Note: the PDK is modified. The flow below ran on IHP SG13G2 with a modified .lib file, in which the cells' delays, pin capacitances and power were randomly rescaled. The results are therefore not those of the original IHP SG13G2. The other PDK files (.lef, .gds, wire RC) are unchanged.

<file path="src/rtl/rc4_stream_encryptor_if.sv">
// Bundles the S-RAM port, the plaintext stream and the ciphertext stream.
interface rc4_stream_encryptor_if #(
  parameter int unsigned MSG_WIDTH = 8
);
  logic [MSG_WIDTH-1:0] s_addr;
  logic [MSG_WIDTH-1:0] s_wdata;
  logic                 s_wren;
  logic [MSG_WIDTH-1:0] s_rdata;
  logic [MSG_WIDTH-1:0] pt_data;
  logic                 pt_valid;
  logic                 pt_ready;
  logic [MSG_WIDTH-1:0] ct_data;
  logic                 ct_valid;
  logic                 ct_ready;

  // Engine side
  modport master (
    output s_addr, s_wdata, s_wren, pt_ready, ct_data, ct_valid,
    input  s_rdata, pt_data, pt_valid, ct_ready
  );

  // RAM / source / sink side
  modport slave (
    input  s_addr, s_wdata, s_wren, pt_ready, ct_data, ct_valid,
    output s_rdata, pt_data, pt_valid, ct_ready
  );
endinterface

</file>
<file path="src/rtl/rc4_stream_encryptor.sv">
// RC4 PRGA transmit engine: walks a pre-permuted S-box RAM, produces one
// keystream byte per message byte and XORs it onto a valid/ready plaintext
// stream to produce a valid/ready ciphertext stream.
module rc4_stream_encryptor #(
  parameter int unsigned MSG_WIDTH = 8,
  parameter int unsigned MSG_LEN   = 32
) (
  input  logic                   clk,
  input  logic                   reset,
  input  logic                   start,
  rc4_stream_encryptor_if.master bus,
  output logic                   busy,
  output logic                   done
);

  localparam int unsigned CNT_W = 16;
  localparam logic [CNT_W-1:0] LAST_CNT = CNT_W'(MSG_LEN - 1);

  typedef enum logic [3:0] {
    IDLE, RD_I, LAT_I, RD_J, LAT_J, WR_I, WR_J, RD_K, LAT_K, GET_PT, SEND, DONE
  } state_t;

  state_t               state_q, state_d;
  logic [MSG_WIDTH-1:0] i_q, i_d, j_q, j_d;
  logic [MSG_WIDTH-1:0] si_q, si_d, sj_q, sj_d, k_q, k_d, ct_q, ct_d;
  logic [CNT_W-1:0]     count_q, count_d;
  logic [MSG_WIDTH-1:0] s_addr_q, s_addr_d, s_wdata_q, s_wdata_d;
  logic [MSG_WIDTH-1:0] ct_data_q, ct_data_d;
  logic                 s_wren_q, s_wren_d, pt_ready_q, pt_ready_d;
  logic                 ct_valid_q, ct_valid_d, busy_q, busy_d, done_q, done_d;

  // Next-state / datapath update, then outputs decoded from the next state so they register in step
  always_comb begin
    state_d = state_q;
    i_d     = i_q;
    j_d     = j_q;
    si_d    = si_q;
    sj_d    = sj_q;
    k_d     = k_q;
    ct_d    = ct_q;
    count_d = count_q;

    case (state_q)
      IDLE, DONE: begin
        if (start) begin
          i_d     = MSG_WIDTH'(1);
          j_d     = '0;
          count_d = '0;
          state_d = RD_I;
        end
      end
      RD_I:  state_d = LAT_I;
      LAT_I: begin
        si_d    = bus.s_rdata;
        j_d     = j_q + bus.s_rdata;
        state_d = RD_J;
      end
      RD_J:  state_d = LAT_J;
      LAT_J: begin
        sj_d    = bus.s_rdata;
        state_d = WR_I;
      end
      WR_I:  state_d = WR_J;
      WR_J:  state_d = RD_K;
      RD_K:  state_d = LAT_K;
      LAT_K: begin
        k_d     = bus.s_rdata;
        state_d = GET_PT;
      end
      GET_PT: begin
        if (bus.pt_valid) begin
          ct_d    = bus.pt_data ^ k_q;
          state_d = SEND;
        end
      end
      SEND: begin
        if (bus.ct_ready) begin
          count_d = count_q + CNT_W'(1);
          if (count_q == LAST_CNT) begin
            state_d = DONE;
          end else begin
            i_d     = i_q + MSG_WIDTH'(1);
            state_d = RD_I;
          end
        end
      end
      default: state_d = IDLE;
    endcase

    s_addr_d   = '0;
    s_wdata_d  = '0;
    s_wren_d   = 1'b0;
    pt_ready_d = 1'b0;
    ct_valid_d = 1'b0;
    ct_data_d  = '0;
    busy_d     = (state_d != IDLE) && (state_d != DONE);
    done_d     = (state_d == DONE);

    case (state_d)
      RD_I: s_addr_d = i_d;
      RD_J: s_addr_d = j_d;
      WR_I: begin
        s_addr_d  = i_d;
        s_wdata_d = sj_d;
        s_wren_d  = 1'b1;
      end
      WR_J: begin
        s_addr_d  = j_d;
        s_wdata_d = si_d;
        s_wren_d  = 1'b1;
      end
      RD_K:   s_addr_d = si_d + sj_d;
      GET_PT: pt_ready_d = 1'b1;
      SEND: begin
        ct_valid_d = 1'b1;
        ct_data_d  = ct_d;
      end
      default: ;
    endcase
  end

  // State, datapath and output registers with synchronous reset
  always_ff @(posedge clk) begin
    if (reset) begin
      state_q    <= IDLE;
      i_q        <= '0;
      j_q        <= '0;
      si_q       <= '0;
      sj_q       <= '0;
      k_q        <= '0;
      ct_q       <= '0;
      count_q    <= '0;
      s_addr_q   <= '0;
      s_wdata_q  <= '0;
      s_wren_q   <= 1'b0;
      pt_ready_q <= 1'b0;
      ct_valid_q <= 1'b0;
      ct_data_q  <= '0;
      busy_q     <= 1'b0;
      done_q     <= 1'b0;
    end else begin
      state_q    <= state_d;
      i_q        <= i_d;
      j_q        <= j_d;
      si_q       <= si_d;
      sj_q       <= sj_d;
      k_q        <= k_d;
      ct_q       <= ct_d;
      count_q    <= count_d;
      s_addr_q   <= s_addr_d;
      s_wdata_q  <= s_wdata_d;
      s_wren_q   <= s_wren_d;
      pt_ready_q <= pt_ready_d;
      ct_valid_q <= ct_valid_d;
      ct_data_q  <= ct_data_d;
      busy_q     <= busy_d;
      done_q     <= done_d;
    end
  end

  assign bus.s_addr   = s_addr_q;
  assign bus.s_wdata  = s_wdata_q;
  assign bus.s_wren   = s_wren_q;
  assign bus.pt_ready = pt_ready_q;
  assign bus.ct_valid = ct_valid_q;
  assign bus.ct_data  = ct_data_q;
  assign busy         = busy_q;
  assign done         = done_q;

endmodule
</file>
<file path="src/flat_wrapper.sv">
// flat-port wrapper written by rule: the top's interface ports become plain ports
module rc4_stream_encryptor_flat 
#(
  parameter int unsigned MSG_WIDTH = 8,
  parameter int unsigned MSG_LEN   = 32
)
  (clk, reset, start, busy, done, bus_s_addr, bus_s_wdata, bus_s_wren, bus_pt_ready, bus_ct_data, bus_ct_valid, bus_s_rdata, bus_pt_data, bus_pt_valid, bus_ct_ready);
  rc4_stream_encryptor_if #(.MSG_WIDTH(MSG_WIDTH)) bus_i ();
  input  logic clk;
  input  logic reset;
  input  logic start;
  output logic busy;
  output logic done;
  output wire logic [$bits(bus_i.s_addr)-1:0] bus_s_addr;
  output wire logic [$bits(bus_i.s_wdata)-1:0] bus_s_wdata;
  output wire logic [$bits(bus_i.s_wren)-1:0] bus_s_wren;
  output wire logic [$bits(bus_i.pt_ready)-1:0] bus_pt_ready;
  output wire logic [$bits(bus_i.ct_data)-1:0] bus_ct_data;
  output wire logic [$bits(bus_i.ct_valid)-1:0] bus_ct_valid;
  input wire logic [$bits(bus_i.s_rdata)-1:0] bus_s_rdata;
  input wire logic [$bits(bus_i.pt_data)-1:0] bus_pt_data;
  input wire logic [$bits(bus_i.pt_valid)-1:0] bus_pt_valid;
  input wire logic [$bits(bus_i.ct_ready)-1:0] bus_ct_ready;
  assign bus_s_addr = bus_i.s_addr;
  assign bus_s_wdata = bus_i.s_wdata;
  assign bus_s_wren = bus_i.s_wren;
  assign bus_pt_ready = bus_i.pt_ready;
  assign bus_ct_data = bus_i.ct_data;
  assign bus_ct_valid = bus_i.ct_valid;
  assign bus_i.s_rdata = bus_s_rdata;
  assign bus_i.pt_data = bus_pt_data;
  assign bus_i.pt_valid = bus_pt_valid;
  assign bus_i.ct_ready = bus_ct_ready;
  rc4_stream_encryptor #(.MSG_WIDTH(MSG_WIDTH), .MSG_LEN(MSG_LEN)) u_core (.clk(clk), .reset(reset), .start(start), .bus(bus_i), .busy(busy), .done(done));
endmodule
</file>
<file path="config.mk">
export PLATFORM = ihp-sg13g2
export DESIGN_NAME = rc4_stream_encryptor_flat
export DESIGN_NICKNAME = d
export VERILOG_FILES = /design/src/rtl/rc4_stream_encryptor_if.sv /design/src/rtl/rc4_stream_encryptor.sv /design/src/flat_wrapper.sv
export SDC_FILE = /design/constraint.sdc
export NUM_CORES = 1
export LEC_CHECK = 0
export ABC_AREA = 1
export ABC_CLOCK_PERIOD_IN_PS = 2600
export BUFFER_PORTS_ARGS = -buffer_cell sg13g2_buf_4
export CAP_MARGIN = 20
export CORE_UTILIZATION = 39
export DETAILED_ROUTE_END_ITERATION = 7
export LIB_FILES = /design/modified/sg13g2_stdcell_typ_1p20V_25C.lib
export PLACE_DENSITY = 0.64
export SYNTH_ARGS = -nofsm -noshare
export SYNTH_HDL_FRONTEND = slang
export SYNTH_SLANG_ARGS = --single-unit
</file>
<file path="constraint.sdc">
create_clock -name clk -period 2.6 [get_ports clk]
set_clock_uncertainty 0.05 [all_clocks]
set_input_delay 0.52 -clock clk [delete_from_list [all_inputs] [get_ports clk]]
set_output_delay 0.52 -clock clk [all_outputs]
set_load 0.01 [all_outputs]
</file>
<file path="ihp-sg13g2_excerpts/config.mk">
# Some lines of ihp-sg13g2/config.mk
# The design's config.mk overrides what is set with ?=.
export DONT_USE_CELLS += \
sg13g2_lgcp_1 \
sg13g2_sighold \
sg13g2_slgcp_1 \
sg13g2_dfrbp_2
export IO_PLACER_V ?= Metal2
export IO_PLACER_H ?= Metal3
export CORE_MARGIN ?= 17.5
export PLACE_DENSITY ?= 0.65
export MIN_ROUTING_LAYER    ?= Metal2
export MAX_ROUTING_LAYER    ?= Metal5
</file>
<file path="ihp-sg13g2_excerpts/tech.lef">
# Some lines of ihp-sg13g2/lef/sg13g2_tech.lef
LAYER Metal2
  TYPE ROUTING ;
  DIRECTION VERTICAL ;
  PITCH 0.48 ;
  WIDTH 0.20 ;
END Metal2
LAYER Metal3
  TYPE ROUTING ;
  DIRECTION HORIZONTAL ;
  PITCH 0.42 ;
  WIDTH 0.20 ;
END Metal3
LAYER Metal4
  TYPE ROUTING ;
  DIRECTION VERTICAL ;
  PITCH 0.48 ;
  WIDTH 0.20 ;
END Metal4
LAYER Metal5
  TYPE ROUTING ;
  DIRECTION HORIZONTAL ;
  PITCH 0.42 ;
  WIDTH 0.20 ;
END Metal5
# Some lines of ihp-sg13g2/lef/sg13g2_stdcell.lef
SITE CoreSite
  CLASS CORE ;
  SIZE 0.48 BY 3.78 ;
END CoreSite
</file>
<file path="ihp-sg13g2_excerpts/setRC.tcl">
# Some lines of ihp-sg13g2/setRC.tcl
# Resistance in kohm and capacitance in pF, per um of wire. Final timing uses extracted values instead.
set_layer_rc -layer Metal2 -resistance 2.53519E-03 -capacitance 1.69121E-04
set_layer_rc -layer Metal3 -resistance 1.54329E-03 -capacitance 1.82832E-04
set_layer_rc -layer Metal4 -resistance 6.31424E-04 -capacitance 1.66454E-04
set_layer_rc -layer Metal5 -resistance 6.84051E-04 -capacitance 8.57431E-05
set_wire_rc -signal -resistance 2.07259E-03 -capacitance 1.73072E-04
set_wire_rc -clock -resistance 2.48603E-03 -capacitance 1.44812E-04
</file>
<file path="ihp-sg13g2_excerpts/modified/cells.lib">
/* Modified .lib (not the original IHP SG13G2 values) */
/* Excerpt of the modified library that the flow read. Cells: for some kinds of gate, the type with
   the most instances after synthesis (run 1). It also covers part of the worst setup path after
   synthesis (run 1). Some of that path's arcs have their delay table, with only the index points
   near the path's slews and loads. Of an arc's conditions, only those that set its delay on the
   path are kept. The other tables are samples, cut to their first index points. Other cells,
   attributes and tables are omitted. */
/* /design/modified/sg13g2_stdcell_typ_1p20V_25C.lib (modified) */
library (sg13g2_stdcell_typ_1p20V_25C) {
  delay_model : table_lookup;
  capacitive_load_unit (1,pf);
  leakage_power_unit : "1pW";
  time_unit : "1ns";
  voltage_unit : "1V";
  input_threshold_pct_fall : 50;
  input_threshold_pct_rise : 50;
  nom_voltage : 1.2;
  output_threshold_pct_fall : 50;
  output_threshold_pct_rise : 50;
  slew_lower_threshold_pct_fall : 20;
  slew_lower_threshold_pct_rise : 20;
  slew_upper_threshold_pct_fall : 80;
  slew_upper_threshold_pct_rise : 80;
  power_lut_template (POWER_7x7ds1) {
    variable_1 : input_transition_time;
    variable_2 : total_output_net_capacitance;
  }
  lu_table_template (TIMING_DELAY_7x7ds1) {
    variable_1 : input_net_transition;
    variable_2 : total_output_net_capacitance;
  }
  power_lut_template (passive_POWER_7x1ds1) {
    variable_1 : input_transition_time;
  }
  cell (sg13g2_a21oi_1) {
    area : 9.072;
    cell_leakage_power : 155.689;
    pin (Y) {
      direction : "output";
      function : "!((A1*A2)+B1)";
      timing () {
        related_pin : "A1";
        timing_sense : negative_unate;
        timing_type : combinational;
        cell_fall (TIMING_DELAY_7x7ds1) {
          index_1 ("0.0186, 0.0966");
          index_2 ("0.001, 0.0234, 0.039");
          values ( \
            "0.0390923, 0.132934, 0.19632", \
            "0.0679463, 0.174524, 0.238482" \
          );
        }
      }
      internal_power () {
        related_pin : "B1";
        rise_power (POWER_7x7ds1) {
          index_1 ("0.0186, 0.0966");
          index_2 ("0.001, 0.0234, 0.039");
          values ( \
            "0.00185202, 0.00222153, 0.00218744", \
            "0.00180293, 0.00201601, 0.00205567" \
          );
        }
      }
    }
    pin (A1) {
      direction : "input";
      capacitance : 0.00247141;
      rise_capacitance : 0.00244845;
      fall_capacitance : 0.00249437;
    }
    pin (A2) {
      direction : "input";
      capacitance : 0.00250058;
      rise_capacitance : 0.00253857;
      fall_capacitance : 0.00246259;
    }
    pin (B1) {
      direction : "input";
      capacitance : 0.0023602;
      rise_capacitance : 0.00241802;
      fall_capacitance : 0.00230239;
    }
  }
  cell (sg13g2_and2_1) {
    area : 9.072;
    cell_leakage_power : 188.526;
    pin (X) {
      direction : "output";
      function : "(A*B)";
      timing () {
        related_pin : "A";
        timing_sense : positive_unate;
        timing_type : combinational;
        cell_rise (TIMING_DELAY_7x7ds1) {
          index_1 ("0.0186, 0.0966, 0.174");
          index_2 ("0.001, 0.0234");
          values ( \
            "0.0636456, 0.129679", \
            "0.0945477, 0.161515", \
            "0.114827, 0.182587" \
          );
        }
      }
    }
    pin (A) {
      direction : "input";
      capacitance : 0.00254256;
      rise_capacitance : 0.00254437;
      fall_capacitance : 0.00254074;
    }
    pin (B) {
      direction : "input";
      capacitance : 0.00253612;
      rise_capacitance : 0.0025895;
      fall_capacitance : 0.00248274;
    }
  }
  cell (sg13g2_buf_1) {
    area : 7.2576;
    cell_leakage_power : 118.039;
    pin (X) {
      direction : "output";
      function : "A";
    }
    pin (A) {
      direction : "input";
      capacitance : 0.00217285;
      rise_capacitance : 0.00220102;
      fall_capacitance : 0.00214469;
    }
  }
  cell (sg13g2_buf_8) {
    area : 23.5872;
    pin (X) {
      direction : "output";
      function : "A";
      timing () {
        related_pin : "A";
        timing_sense : positive_unate;
        timing_type : combinational;
        cell_fall (TIMING_DELAY_7x7ds1) {
          index_1 ("0.0186, 0.0966");
          index_2 ("0.001, 0.1872");
          values ( \
            "0.0548455, 0.111868", \
            "0.0871723, 0.145247" \
          );
        }
      }
    }
    pin (A) {
      direction : "input";
      capacitance : 0.00822315;
      rise_capacitance : 0.0083605;
      fall_capacitance : 0.00808581;
    }
  }
  cell (sg13g2_dfrbpq_1) {
    area : 48.9888;
    cell_leakage_power : 474.78;
    pin (Q) {
      direction : "output";
      function : "IQ";
      timing () {
        related_pin : "CLK";
        timing_sense : non_unate;
        timing_type : rising_edge;
        cell_fall (TIMING_DELAY_7x7ds1) {
          index_1 ("0.0186, 0.0966");
          index_2 ("0.001, 0.0234, 0.039");
          values ( \
            "0.192856, 0.261398, 0.304664", \
            "0.239868, 0.308566, 0.352004" \
          );
        }
      }
    }
    pin (CLK) {
      direction : "input";
      capacitance : 0.00312974;
      rise_capacitance : 0.00335537;
      fall_capacitance : 0.0028665;
      internal_power () {
        rise_power (passive_POWER_7x1ds1) {
          index_1 ("0.0186, 0.0966, 0.174");
          values ( \
            "0.0128143, 0.0123662, 0.0123968" \
          );
        }
      }
    }
    pin (D) {
      direction : "input";
      capacitance : 0.00160417;
      rise_capacitance : 0.00159277;
      fall_capacitance : 0.00161558;
    }
    pin (RESET_B) {
      direction : "input";
      capacitance : 0.00574793;
      rise_capacitance : 0.00575915;
      fall_capacitance : 0.00573857;
    }
    ff (IQ,IQN) {
      clear : "RESET_B'";
      clocked_on : "CLK";
      next_state : "D";
    }
  }
  cell (sg13g2_inv_1) {
    area : 5.4432;
    cell_leakage_power : 54.1828;
    pin (Y) {
      direction : "output";
      function : "!(A)";
      timing () {
        related_pin : "A";
        timing_sense : negative_unate;
        timing_type : combinational;
        cell_rise (TIMING_DELAY_7x7ds1) {
          index_1 ("0.0186, 0.0966");
          index_2 ("0.001, 0.0234");
          values ( \
            "0.0183026, 0.0755582", \
            "0.0354517, 0.113367" \
          );
        }
      }
    }
    pin (A) {
      direction : "input";
      capacitance : 0.00260938;
      rise_capacitance : 0.00265647;
      fall_capacitance : 0.0025623;
    }
  }
  cell (sg13g2_nand2_1) {
    area : 7.2576;
    cell_leakage_power : 69.8712;
    pin (Y) {
      direction : "output";
      function : "!(A*B)";
      timing () {
        related_pin : "A";
        timing_sense : negative_unate;
        timing_type : combinational;
        cell_fall (TIMING_DELAY_7x7ds1) {
          index_1 ("0.0966, 0.174, 0.3294, 0.6408");
          index_2 ("0.001, 0.0234, 0.039");
          values ( \
            "0.0852192, 0.266614, 0.370585", \
            "0.105894, 0.323929, 0.435006", \
            "0.134168, 0.41402, 0.544328", \
            "0.174263, 0.546957, 0.713222" \
          );
        }
      }
    }
    pin (A) {
      direction : "input";
      capacitance : 0.00259734;
      rise_capacitance : 0.00263488;
      fall_capacitance : 0.0025598;
    }
    pin (B) {
      direction : "input";
      capacitance : 0.00268031;
      rise_capacitance : 0.00278643;
      fall_capacitance : 0.00257418;
    }
  }
  cell (sg13g2_nor2_1) {
    area : 7.2576;
    cell_leakage_power : 91.2159;
    pin (Y) {
      direction : "output";
      function : "!(A+B)";
      internal_power () {
        related_pin : "B";
        rise_power (POWER_7x7ds1) {
          index_1 ("0.0186, 0.0966, 0.174");
          index_2 ("0.001, 0.0234, 0.039");
          values ( \
            "0.00302731, 0.00359354, 0.00359694", \
            "0.00291426, 0.00325026, 0.0032984", \
            "0.00312309, 0.00322028, 0.00324609" \
          );
        }
      }
    }
    pin (A) {
      direction : "input";
      capacitance : 0.00316231;
      rise_capacitance : 0.00313267;
      fall_capacitance : 0.00319195;
    }
    pin (B) {
      direction : "input";
      capacitance : 0.00303582;
      rise_capacitance : 0.00311248;
      fall_capacitance : 0.00295915;
    }
  }
  cell (sg13g2_nor2_2) {
    area : 10.8864;
    pin (Y) {
      direction : "output";
      function : "!(A+B)";
      timing () {
        related_pin : "A";
        timing_sense : negative_unate;
        timing_type : combinational;
        cell_rise (TIMING_DELAY_7x7ds1) {
          index_1 ("0.0186, 0.0966");
          index_2 ("0.001, 0.0234, 0.039, 0.0648");
          values ( \
            "0.050819, 0.137002, 0.195512, 0.291851", \
            "0.0809192, 0.176598, 0.236136, 0.33302" \
          );
        }
      }
    }
    pin (A) {
      direction : "input";
      capacitance : 0.00603545;
      rise_capacitance : 0.0059879;
      fall_capacitance : 0.006083;
    }
    pin (B) {
      direction : "input";
      capacitance : 0.00582849;
      rise_capacitance : 0.00598116;
      fall_capacitance : 0.00567581;
    }
  }
  cell (sg13g2_o21ai_1) {
    area : 9.072;
    cell_leakage_power : 164.632;
    pin (Y) {
      direction : "output";
      function : "!((A1+A2)*B1)";
      timing () {
        related_pin : "B1";
        timing_sense : negative_unate;
        timing_type : combinational;
        when : "(!A1 * A2)";
        cell_rise (TIMING_DELAY_7x7ds1) {
          index_1 ("0.0186, 0.0966, 0.174");
          index_2 ("0.001, 0.0234, 0.039");
          values ( \
            "0.0238523, 0.0945153, 0.142097", \
            "0.0454927, 0.134003, 0.18262", \
            "0.0568862, 0.16694, 0.219538" \
          );
        }
      }
    }
    pin (A1) {
      direction : "input";
      capacitance : 0.00256238;
      rise_capacitance : 0.00263278;
      fall_capacitance : 0.00249198;
    }
    pin (A2) {
      direction : "input";
      capacitance : 0.00253886;
      rise_capacitance : 0.00268093;
      fall_capacitance : 0.00239678;
    }
    pin (B1) {
      direction : "input";
      capacitance : 0.00243932;
      rise_capacitance : 0.00250771;
      fall_capacitance : 0.00237093;
    }
  }
  cell (sg13g2_or2_1) {
    area : 9.072;
    cell_leakage_power : 164.3;
    pin (X) {
      direction : "output";
      function : "(A+B)";
      timing () {
        related_pin : "A";
        timing_sense : positive_unate;
        timing_type : combinational;
        cell_fall (TIMING_DELAY_7x7ds1) {
          index_1 ("0.0186, 0.0966");
          index_2 ("0.001, 0.0234");
          values ( \
            "0.0843828, 0.143212", \
            "0.1111, 0.170678" \
          );
        }
      }
    }
    pin (A) {
      direction : "input";
      capacitance : 0.00199969;
      rise_capacitance : 0.00199203;
      fall_capacitance : 0.00200733;
    }
    pin (B) {
      direction : "input";
      capacitance : 0.00186067;
      rise_capacitance : 0.00190266;
      fall_capacitance : 0.00181867;
    }
  }
  cell (sg13g2_tiehi) {
    area : 7.2576;
    cell_leakage_power : 61.5501;
    pin (L_HI) {
      direction : "output";
      function : "1";
    }
  }
  cell (sg13g2_xnor2_1) {
    area : 14.5152;
    cell_leakage_power : 179.186;
    pin (Y) {
      direction : "output";
      function : "!(A^B)";
      timing () {
        related_pin : "A";
        timing_sense : non_unate;
        timing_type : combinational;
        cell_fall (TIMING_DELAY_7x7ds1) {
          index_1 ("0.0186, 0.0966, 0.174");
          index_2 ("0.001, 0.0234");
          values ( \
            "0.0498979, 0.148016", \
            "0.0794712, 0.185949", \
            "0.0988201, 0.218779" \
          );
        }
      }
    }
    pin (A) {
      direction : "input";
      capacitance : 0.00562179;
      rise_capacitance : 0.00565498;
      fall_capacitance : 0.0055886;
    }
    pin (B) {
      direction : "input";
      capacitance : 0.00508831;
      rise_capacitance : 0.00510961;
      fall_capacitance : 0.00506701;
    }
  }
}
</file>
The following results are with the modified .lib, not the original.
Cells and area after synthesis (run 1), for the excerpt's cell types
Cells by type: nor2_1 (number 100, area 725.8 sq um); dfrbpq_1 (number 97, area 4751.9 sq um); a21oi_1 (number 78, area 707.6 sq um); inv_1 (number 70, area 381.0 sq um); o21ai_1 (number 52, area 471.7 sq um); nand2_1 (number 39, area 283.0 sq um); and2_1 (number 26, area 235.9 sq um); buf_1 (number 17, area 123.4 sq um); xnor2_1 (number 16, area 232.2 sq um); nor2_2 (number 6, area 65.3 sq um); or2_1 (number 3, area 27.2 sq um); buf_8 (number 2, area 47.2 sq um); tiehi (number 1, area 7.3 sq um); other types (17) (number 86, area 899.7 sq um); all cells (number 593, area 8959.2 sq um).

Slew, load and delay along the worst setup path after synthesis (run 1)
No wires, ideal clock.

Path kind: register to register. Clock arrival at the launching flip-flop: 0.0000 ns.

Arc by arc: dfrbpq_1 (pins CLK to Q, transitions rise to fall, slew at the input 0.0000 ns, output load 0.0081 pF, arc delay 0.2033 ns); buf_8 (pins A to X, transitions fall to fall, slew at the input 0.0435 ns, output load 0.0247 pF, arc delay 0.0725 ns); or2_1 (pins A to X, transitions fall to fall, slew at the input 0.0223 ns, output load 0.0021 pF, arc delay 0.0887 ns); buf_1 (pins A to X, transitions fall to fall, slew at the input 0.0241 ns, output load 0.0143 pF, arc delay 0.0765 ns); nor2_2 (pins A to Y, transitions fall to rise, slew at the input 0.0464 ns, output load 0.0270 pF, arc delay 0.1648 ns); nand2_1 (pins A to Y, transitions rise to fall, slew at the input 0.1774 ns, output load 0.0048 pF, arc delay 0.1441 ns); o21ai_1 (pins B1 to Y, transitions fall to rise, slew at the input 0.1081 ns, output load 0.0110 pF, arc delay 0.0881 ns); xnor2_1 (pins A to Y, transitions rise to fall, slew at the input 0.1349 ns, output load 0.0082 pF, arc delay 0.1252 ns); o21ai_1 (pins A1 to Y, transitions fall to rise, slew at the input 0.0794 ns, output load 0.0098 pF, arc delay 0.1385 ns); a21oi_2 (pins A1 to Y, transitions rise to fall, slew at the input 0.1231 ns, output load 0.0070 pF, arc delay 0.0843 ns); o21ai_1 (pins A2 to Y, transitions fall to rise, slew at the input 0.0570 ns, output load 0.0098 pF, arc delay 0.1240 ns); a21oi_2 (pins A1 to Y, transitions rise to fall, slew at the input 0.1231 ns, output load 0.0075 pF, arc delay 0.0854 ns); o21ai_1 (pins A2 to Y, transitions fall to rise, slew at the input 0.0581 ns, output load 0.0051 pF, arc delay 0.0935 ns); a21oi_1 (pins A1 to Y, transitions rise to fall, slew at the input 0.0832 ns, output load 0.0024 pF, arc delay 0.0694 ns); o21ai_1 (pins B1 to Y, transitions fall to rise, slew at the input 0.0458 ns, output load 0.0024 pF, arc delay 0.0364 ns); a21oi_1 (pins A1 to Y, transitions rise to fall, slew at the input 0.0616 ns, output load 0.0016 pF, arc delay 0.0578 ns).

Arrival time: 1.6523 ns. Data required time: 2.3947 ns. Slack: 0.7424 ns.

The following results are with the modified .lib, not the original.
==> results.md, run 1 <==
- CTS tree: built
- Cells after DPL: 735
- Post-DRT Antenna Nets: 0
- Crit path DAT: 2330 ps
- Critical-path cell list: nand2_2 > nor2_2 > nand2_1 > o21ai_1 > xnor2_1 > o21ai_1 > a21oi_2 > o21ai_1 > a21oi_2 > o21ai_1 > a21oi_1 > o21ai_1 > a21oi_1
- Die ar.: roughly 35,000 µm²
- Pins over their fanout limit: 1
- Seq/Total Area, Yosys: a little over half
- Nets: just under 800
- Post-Route WL: about 16,000 µm
- Die Wd: 187 µm
- Metal4 wire length: 546 µm
- RSZ-0062 raised after global routing: false
- CP max stage cell: dfrbpq_1
- Total GRT Usage: 6.53%
- Setup TNS: 0 ps
- H-tree depth: 4
- Min-Delay Path Depth: 1
- Largest net degree at the start of global routing: 17
- F_max: around 430 MHz
- Slew Limit Fails: 0
- Post-CTS setup buffer count: 0
- PwrDens: 401 nW/µm²
- TAP cells: 0
- Startpoint types: register
- Crit path max fanout: 8
- Die Ht: 187 µm
- Clock sinks: 97
- GRT overflow: 0
- Crit path kind: reg -> reg
- Post-route setup slack: approximately 300 ps
- Metal4 usage: 0%
- Pre-antenna DRT Iters: 4
- Synthesized area: ~9000 µm²
- Leak pwr: approximately 790 nW
- First-pass GRT wire length: 25,800 µm
- GR peak layer: Metal2
- Clock transition at path regs: 20 ps
- Hold-fix buffers, CTS: 0
- Commonest non-fill, non-tap cell in the layout: nor2_1
- Core Footprint: 22,300 µm²
- Final setup vio count: 0
- Post-Layout Cell Count: ~770
- DR DRC count: 0
- Num CTS Buffers: 17
- Area Overhead vs Synth: 26.0%
- Share of layout cells above drive strength 1: 13.7%
- Routing usage on Metal3: 10.1%
- Routed wire length per instance: 20.6 µm
- Port buffer count: a little under 50
- Power, Total: 0.00452 W
- R2R cell count: 13
- Routed vias: 4,059
- Worst Max-Slew Pin Slew: ~450 ps
- Outcome: finished, violations left
- Diodes inserted: 0
- Slew margin rel.: 81.9%
- Fin crit share: 88.5%
- DR iter-0 viols: 225
- Wl on Metal2: 8470 µm
- Final hold viol count: 0
- Post-DP HPWL: 12,500 µm
- Top Ports: 50
- Failing checks: max-fanout violations
- Vias in the first global route: 4,198
- Most frequent cells in the layout: nor2_1 (99), dfrbpq_1 (97), tiehi (97)
- CTS root buf: buf_8
- Worst path most repeated cell: o21ai_1
- Worst Setup Slack post-DPL: approximately 320 ps
- Biggest cell delay along the critical path: 290 ps
- Initial antenna violation count: 0
- GR Layer Usage Metal2: 16.7%
- Worst Path Required: 2630 ps
- Worst setup EP type: register
- Fin util: around 51%
- Metal3 Wirelength: just under 7000 µm
- FF+latch count, synth: 97
- Max Root-Sink Buffers: 2
- Vias per cell: 5.29
- Yosys warnings: 1
- Final GP Congestion: about 0.46
- Min-delay worst type: reg -> reg
- Starting density of the core: 40.2%
- # Max-Cap Violations: 0
- Tmin final: roughly 2300 ps
- Netlist cell types: 30
- Cells after Synth: 593
- Clk Latency, worst-skew pair: 250 ps
- Peak VDD IR: 12.0 mV
- Post-CTS sizing: 0
- Mean Syn Cell Area: about 15 µm²
- Rows: 39
layout make-up:
type	instances	area, µm²
tie	97	704
inverter	77	432
multi-input combinational	398	3600
clock buffer	32	967
sequential	97	4750
fill	1303	11000
timing repair buffer	66	835
Yosys cell counts (all sizes together):
library cell	count	share of area, %
xnor2	16	2.6
nand3b	1	0.14
inv	77	4.8
dfrbpq	97	53
nand2	44	3.8
nand3	4	0.41
and3	4	0.57
a22oi	7	0.85
buf	20	2.0
nor3	18	1.8
o21ai	52	5.3
or4	2	0.32
xor2	5	0.81
or2	3	0.30
nor4	2	0.24
and2	26	2.6
a21oi	82	8.5
nor2	106	8.8
nand4	1	0.12
nand2b	6	0.61
tiehi	1	0.081
a221oi	3	0.49
a21o	3	0.43
nor2b	13	1.3
metal layers:
layer | vias up | share of wire, %
Metal1 | 2232 | -
Metal2 | 1728 | 54
Metal3 | 99 | 43
Metal4 | 0 | 3.5
Metal5 | - | 0
through the flow:
step                hold slack, ps  cell area (µm²)
CTS                            320            11300
finish                         313            11300
detailed placement             308            10300
global placement               296            10300
global route                   342            11300
floorplan                      279             9660
path summary, 6_finish.rpt:
| kind | from | endpoint | slack (ps) |
|---|---|---|---|
| min | u_core.count_q[0]$_SDFFE_PP0P_ | u_core.count_q[0]$_SDFFE_PP0P_ | 310 |
| min reg2reg | u_core.count_q[0]$_SDFFE_PP0P_ | u_core.count_q[0]$_SDFFE_PP0P_ | 310 |
| max | u_core.state_q[2]$_SDFF_PP0_ | u_core.bus.s_addr[7]$_SDFF_PP0_ | 300 |
| max reg2reg | u_core.state_q[2]$_SDFF_PP0_ | u_core.bus.s_addr[7]$_SDFF_PP0_ | 300 |
critical path, delay by kind of cell, from the launching register on:
| kind | cells | cell delay, ps |
|---|---|---|
| xor+xnor | 1 | 150 |
| simple gates | 3 | 700 |
| compound gates | 9 | 950 |
| flops | 1 | 290 |
logic make-up after synthesis:
group / share of synthesized area, %
simple gates: 21.1
compound gates: 15.6
flops: 53.0
buf+inv: 6.82
xor+xnor: 3.40
other cells: 0.0810
flip-flops by register name, indices dropped and copies added (netlist names):
name and count:
u_core.bus.ct_valid 1, u_core.bus.ct_data 8, u_core.j_q 8, u_core.done 1, u_core.bus.s_wdata 8, u_core.bus.pt_ready 1
u_core.bus.s_wren 1, u_core.ct_q 8, u_core.sj_q 8, u_core.si_q 8, u_core.k_q 8, u_core.state_q 4
u_core.count_q 16, u_core.busy 1, u_core.i_q 8, u_core.bus.s_addr 8
power breakdown:
| group | total (W) | switching, W | internal (W) |
|---|---|---|---|
| Combinational | 0.000452 | 0.000296 | 0.000156 |
| Clock | 0.00160 | 0.000477 | 0.00112 |
| Sequential | 0.00247 | 0.0000243 | 0.00245 |
| Total | 0.00452 | 0.000797 | 0.00373 |
No activity file was read; power rests on OpenSTA's default activity.
==> run 2: changes to the inputs <==
--- a/config.mk
+++ b/config.mk
@@ -5,14 +5,14 @@
 export SDC_FILE = /design/constraint.sdc
 export NUM_CORES = 1
 export LEC_CHECK = 0
-export ABC_AREA = 1
 export ABC_CLOCK_PERIOD_IN_PS = 2600
 export BUFFER_PORTS_ARGS = -buffer_cell sg13g2_buf_4
 export CAP_MARGIN = 20
+export CORE_MARGIN = 25
 export CORE_UTILIZATION = 39
 export DETAILED_ROUTE_END_ITERATION = 7
 export LIB_FILES = /design/modified/sg13g2_stdcell_typ_1p20V_25C.lib
-export PLACE_DENSITY = 0.64
+export PLACE_DENSITY = 0.63
 export SYNTH_ARGS = -nofsm -noshare
 export SYNTH_HDL_FRONTEND = slang
 export SYNTH_SLANG_ARGS = --single-unit
The following results are with the modified .lib, not the original.
==> run 2 against run 1 <==
The run still ends with max-fanout violations unresolved. Sequential cell count is the same. Critical endpoint is now u_core.bus.s_addr[5]$_SDFF_PP0_. Die area rose by 32%. Highest routed layer unchanged. Global-route usage fell by 0.25 points. Via count grew 22%. Synthesized cell count grew 18%. Power rose by 5.4%. Register-to-register slack hardly changed. Non-clock buffer count rose by 36.
==> results.md, run 2 <==
- Outcome: finished, violations left
- Failing checks: max-fanout violations
- Vias in the first global route: around 5,100
- Final setup vio count: 0
- First-pass GRT wire length: 33,100 µm
- Reg2reg end: u_core.bus.s_addr[5]$_SDFF_PP0_
- R2R cell count: 9
- Peak VDD IR: 7.24 mV
- GRT overflow: 0
- Die ar.: 46,000 µm²
- Total GRT Usage: about 6.3%
- Leak pwr: 986 nW
- Biggest cell delay along the critical path: 340 ps
- Die Ht: 214 µm
- Seq/Total Area, Yosys: 45.1%
- Commonest cells post-synth: dfrbpq_1 (97), nand2_1 (78), nor2_1 (73), a21oi_1 (63), o21ai_1 (54)
- Mean Syn Cell Area: around 15 µm²
- Biggest register: u_core.count_q
- Min-Delay Path Depth: 2
- Clock transition at path regs: roughly 30 ps
- Pins over their fanout limit: 1
- Vias per cell: 5.65
- CP delay by family, top: simple AND/OR/NAND/NOR gates
- Share of layout cells above drive strength 1: 12.1%
- Area Overhead vs Synth: 21.1%
- Pre-antenna DRT Iters: 4
- Largest net degree at the start of global routing: 17
- Post-synth top area share: 45.1%
- DR iter-0 viols: about 290
- Num CTS Buffers: 17
- Clock sinks: between 90 and 100
- Netlist cell types: 38
- Reg-to-reg slack, setup: 310 ps
- Fin util: 48.0%
- Crit path max fanout: 7
- Port buffer count: 49
- Fin crit share: between 80% and 90%
- Area after DPL: 11,800 µm²
- Initial antenna violation count: 0
- Synthesized area: between 10,000 and 15,000 µm²
- Final GP Congestion: 0.501
- Worst setup EP type: register
- Crit Reg-Reg Startpoint: u_core.state_q[1]$_SDFF_PP0_
- Min-delay worst type: reg -> reg
- Top cells by area, synth: dfrbpq_1 (45%), a21oi_1 (5.4%), nand2_1 (5.4%), nor2_1 (5.0%), xnor2_1 (4.8%)
- Rows: 43
- F_max: 437 MHz
- CP max stage cell: nor2b_1
- Cell taking the most area after synthesis: dfrbpq_1
- Setup TNS: 0 ps
- Slew Limit Fails: 0
- Crit path DAT: 2330 ps
- Tmin final: between 2000 and 2500 ps
- CTS tree: built
- Crit path kind: reg -> reg
- Fillers: 1,585
- RSZ-0062 raised after global routing: false
- Post-CTS sizing: 0
- Routed wire length per instance: 23.9 µm
- Die Wd: 214 µm
- DR DRC count: 0
- Post-Route WL: between 20,000 and 25,000 µm
- Slew margin rel.: 84.2%
- H-tree depth: 4
- Hold path endpoint: u_core.count_q[1]$_SDFFE_PP0P_
- Clk Latency, worst-skew pair: ~250 ps
- Post-DRT Antenna Nets: 0
- Max Root-Sink Buffers: 2
- Startpoint types: register
- Hold WS: between 300 and 400 ps
- PwrDens: ~370 nW/µm²
- Multi-input gate area: 5110 µm²
- Final hold viol count: 0
- Yosys warnings: 1
- Number of flip-flops in the largest register: 16
- TAP cells: 0
- Worst Max-Slew Pin Slew: between 300 and 400 ps
- Most numerous cell in the Yosys netlist: dfrbpq_1
- Register area: 4750 µm²
- Nets: 882
- Buf/Inv on CP: 0
- Predominant post-synthesis flop cell: dfrbpq_1
- Top Ports: 50
- FF+latch count, synth: 97
- CTS root buf: buf_8
- # Max-Cap Violations: 0
- Critical-path cell list: nor2b_1 > nand3_1 > a21oi_2 > nand3_1 > nor2_1 > mux2_1 > o21ai_1 > a21oi_1 > a21oi_1
- Post-DP HPWL: around 17,000 µm
- Core Footprint: roughly 27,000 µm²
- Post-CTS setup buffer count: 0
- Worst Path Required: 2640 ps
- Power, Total: 0.00477 W
- Cells after Synth: 702
- Post-route cell area: 12,800 µm²
- Starting density of the core: 39.6%
- Most frequent cells in the layout: dfrbpq_1 (97), tiehi (97), nand2_1 (78)
- HP Start: u_core.count_q[1]$_SDFFE_PP0P_
- Routed vias: approximately 4,900
- Hold-fix buffers, CTS: 0
- Diodes inserted: 0
run 2: tightest hold or removal path, cell delays in order (launching register included):
cell and delay [ps]:
dfrbpq_1 240, o21ai_1 40, a21oi_1 50
run 2: cell type report:
| class | instances | share of cell area [%] |
|---|---|---|
| multi-input cells | 522 | 40.0 |
| flip-flops and latches | 97 | 37.2 |
| tie cells | 97 | 5.52 |
| clock buffers | 32 | 7.58 |
| repair buffers | 102 | 8.60 |
| inverters | 24 | 1.02 |
run 2: kinds of logic after synthesis:
kind of cell,Yosys count,synth area share [%]
simple gates,301,24.6
compound gates,167,16.1
flops,97,45.1
buf+inv,82,6.37
xor+xnor,45,6.20
mux,9,1.55
other cells,1,0.0689
run 2: worst max-delay path by stage:
stage,from,end,slack (ps),cells past startpoint
final,u_core.state_q[1]$_SDFF_PP0_,u_core.bus.s_addr[5]$_SDFF_PP0_,310,9
after global routing,u_core.state_q[1]$_SDFF_PP0_,u_core.bus.s_addr[7]$_SDFF_PP0_,120,9
after CTS,u_core.state_q[1]$_SDFF_PP0_,u_core.bus.s_addr[5]$_SDFF_PP0_,290,9
after detailed placement,u_core.state_q[1]$_SDFF_PP0_,u_core.bus.s_addr[5]$_SDFF_PP0_,340,9
after global placement,u_core.state_q[1]$_SDFF_PP0_,u_core.bus.s_addr[5]$_SDFF_PP0_,300,9
after floorplan,bus_s_rdata[1],u_core.bus.s_addr[7]$_SDFF_PP0_,610,10
run 2: routing by layer:
layer	GRT usage, %	vias to the layer above	routed length (µm)
Metal3	10.2	107	9440
Metal5	0	-	0
Metal2	15.5	2140	10800
Metal4	0	0	622
Metal1	-	2687	-
run 2: per-stage QoR:
stage	cells	setup slack, ps
after CTS	874	286
after detailed placement	842	343
after global placement	842	303
after floorplan	798	608
final	874	311
after global routing	874	122
run 2: report_power, final:
| part | switching, W | internal (W) |
|---|---|---|
| combinational | 0.000402 | 0.000264 |
| sequential | 0.0000401 | 0.00245 |
| clock | 0.000493 | 0.00112 |
| total | 0.000935 | 0.00383 |
==> run 3: changes to the inputs <==
--- a/config.mk
+++ b/config.mk
@@ -8,7 +8,7 @@
 export ABC_CLOCK_PERIOD_IN_PS = 2600
 export BUFFER_PORTS_ARGS = -buffer_cell sg13g2_buf_4
 export CAP_MARGIN = 20
-export CORE_MARGIN = 25
+export CORE_MARGIN = 20
 export CORE_UTILIZATION = 39
 export DETAILED_ROUTE_END_ITERATION = 7
 export LIB_FILES = /design/modified/sg13g2_stdcell_typ_1p20V_25C.lib
The following results are with the modified .lib, not the original.
==> run 3 against run 2 <==
The flow still finishes with violations (max-fanout violations). Cell count shrank 0.80%. Non-clock buffer count fell by 7. Hold slack got worse by 9.0 ps. Core utilization grew 0.80 points. Cell area down 0.41%. Via count up 5.0%. Sequential share of layout area up 0.15 points. Combinational power up 0.8%. Die area fell by 9.1%. Critical path depth is 1 higher. Critical path type unchanged. Highest routed layer is now Metal5.
==> results.md, run 3 (synthesized netlist as in run 2, its figures left out) <==
- Final setup vio count: 0
- Core Footprint: 26,100 µm²
- PwrDens: 375 nW/µm²
- Crit path max fanout: 7
- HP Start: u_core.count_q[9]$_SDFFE_PP0P_
- Outcome: finished, violations left
- Vias in the first global route: just over 5,000
- Post-CTS sizing: 0
- Reg2reg end: u_core.bus.s_addr[7]$_SDFF_PP0_
- Final GP Congestion: roughly 0.53
- Crit Reg-Reg Startpoint: u_core.state_q[2]$_SDFF_PP0_
- Initial antenna violation count: 0
- Largest net degree at the start of global routing: 17
- # Max-Cap Violations: 0
- Clock sinks: 97
- First-pass GRT wire length: 33,700 µm
- Wl on Metal2: 10,400 µm
- Biggest register: u_core.count_q
- Crit path DAT: 2330 ps
- Biggest cell delay along the critical path: 330 ps
- Critical-path cell list: buf_1 > nor2b_1 > nand2_1 > mux2_1 > nor2_1 > nor4_1 > a221oi_1 > xnor2_1 > a22oi_1 > a21oi_1
- F_max: around 440 MHz
- Tmin final: roughly 2300 ps
- Crit path kind: reg -> reg
- Leak pwr: between 900 and 1000 nW
- Reg-to-reg slack, setup: just over 300 ps
- Final hold viol count: 0
- DR top layer: Metal5
- Fin crit share: around 88%
- RSZ-0062 raised after global routing: false
- R2R cell count: 10
- Peak VDD IR: around 9.2 mV
- Metal4 wire length: about 1000 µm
- Worst Max-Slew Pin Slew: 408 ps
- DR iter-0 viols: 340
- Post-Route WL: approximately 22,000 µm
- Number of flip-flops in the largest register: 16
- H-tree depth: 4
- Starting density of the core: 40.4%
- Die Ht: 204 µm
- Top Ports: 50
- Die Wd: 204 µm
- Min-Delay Path Depth: 2
- Slew margin rel.: 83.7%
- Area Overhead vs Synth: 20.6%
- Die ar.: approximately 42,000 µm²
- CTS root buf: buf_8
- Min-delay worst type: reg -> reg
- Port buffer count: 49
- Worst setup EP type: register
- Pins over their fanout limit: 1
- Post-CTS setup buffer count: 0
- CP delay by family, top: simple AND/OR/NAND/NOR gates
- Post-DRT Antenna Nets: 0
- Post-Layout Cell Count: ~870
- Routed vias: 5,180
- Vias per cell: 5.97
- Clock transition at path regs: 30 ps
- Total GRT Usage: under 10%
- Failing checks: max-fanout violations
- Hold-fix buffers, CTS: 0
- TAP cells: 0
- Routed wire length per instance: 24.8 µm
- Metal3 Wirelength: 10,000 µm
- Pre-antenna DRT Iters: 4
- Clk Latency, worst-skew pair: 250 ps
- CP max stage cell: mux2_1
- CTS tree: built
- Nets: 875
- Most frequent cells in the layout: dfrbpq_1 (97), tiehi (97), nand2_1 (78)
- Rows: 42
- GRT overflow: 0
- Max Root-Sink Buffers: 2
- Num CTS Buffers: 17
- Share of layout cells above drive strength 1: 12.1%
- Buf/Inv on CP: 1
- Hold path endpoint: u_core.count_q[9]$_SDFFE_PP0P_
- Setup TNS: 0 ps
- Diodes inserted: 0
- Slew Limit Fails: 0
- Worst Path Required: around 2600 ps
- Post-DP HPWL: between 15,000 and 20,000 µm
- DR DRC count: 0
- Cells after DPL: 835
- Fillers: between 1,500 and 2,000
- Startpoint types: register
==> run 3: per-layer routing <==
| metal | vias up | track usage, % |
|---|---|---|
| Metal5 | - | 0 |
| Metal4 | 6 | 0 |
| Metal2 | 2309 | 16.8 |
| Metal1 | 2660 | - |
| Metal3 | 205 | 11.6 |
==> run 3: power by group <==
part / total (W) / switching, W / internal, W
Combinational: 0.000671 / 0.000413 / 0.000257
Clock: 0.00161 / 0.000484 / 0.00112
Sequential: 0.00249 / 0.0000405 / 0.00245
Total: 0.00477 / 0.000938 / 0.00383
==> run 3: worst max path at each step <==
stage	start	endpoint	slack, ps	depth (start not counted)
6_report	u_core.state_q[2]$_SDFF_PP0_	u_core.bus.s_addr[7]$_SDFF_PP0_	300	10
5_1_grt	u_core.state_q[2]$_SDFF_PP0_	u_core.bus.s_addr[7]$_SDFF_PP0_	100	10
4_1_cts	u_core.state_q[0]$_SDFF_PP0_	u_core.bus.s_addr[5]$_SDFF_PP0_	310	11
3_3_place_gp	bus_s_rdata[1]	u_core.bus.s_addr[7]$_SDFF_PP0_	310	10
3_5_place_dp	bus_s_rdata[1]	u_core.bus.s_addr[7]$_SDFF_PP0_	240	10
2_1_floorplan	bus_s_rdata[1]	u_core.bus.s_addr[7]$_SDFF_PP0_	610	10
==> run 3: through the flow <==
stage / instance area [µm²] / utilization (%) / total power [W] / hold slack [ps] / setup slack (ps)
after floorplan: 11200 / - / 0.00298 / 284 / 608
after global placement: 11700 / 45.1 / 0.00314 / 292 / 306
final: 12700 / 48.8 / 0.00477 / 319 / 304
after detailed placement: 11700 / 45.1 / 0.00316 / 312 / 237
after global routing: 12700 / 48.8 / 0.00493 / 347 / 99.9
after CTS: 12700 / 48.8 / 0.00479 / 321 / 310
==> run 3: cell type report <==
cell class                      instances  area (µm²)  area share, %
Inverter                               24         131           1.03
Tie cell                               97         704           5.54
Clock buffer                           32         967           7.61
Multi-Input combinational cell        522        5110           40.2
Sequential cell                        97        4750           37.4
Timing Repair Buffer                   95        1050           8.22
==> run 3: worst min-delay path: cells and delay by family (launching register included) <==
kind / cells / cell delay [ps]
AO/OA/AOI/OAI: 1 / 60
buffers and inverters: 1 / 30
flip-flops: 1 / 230
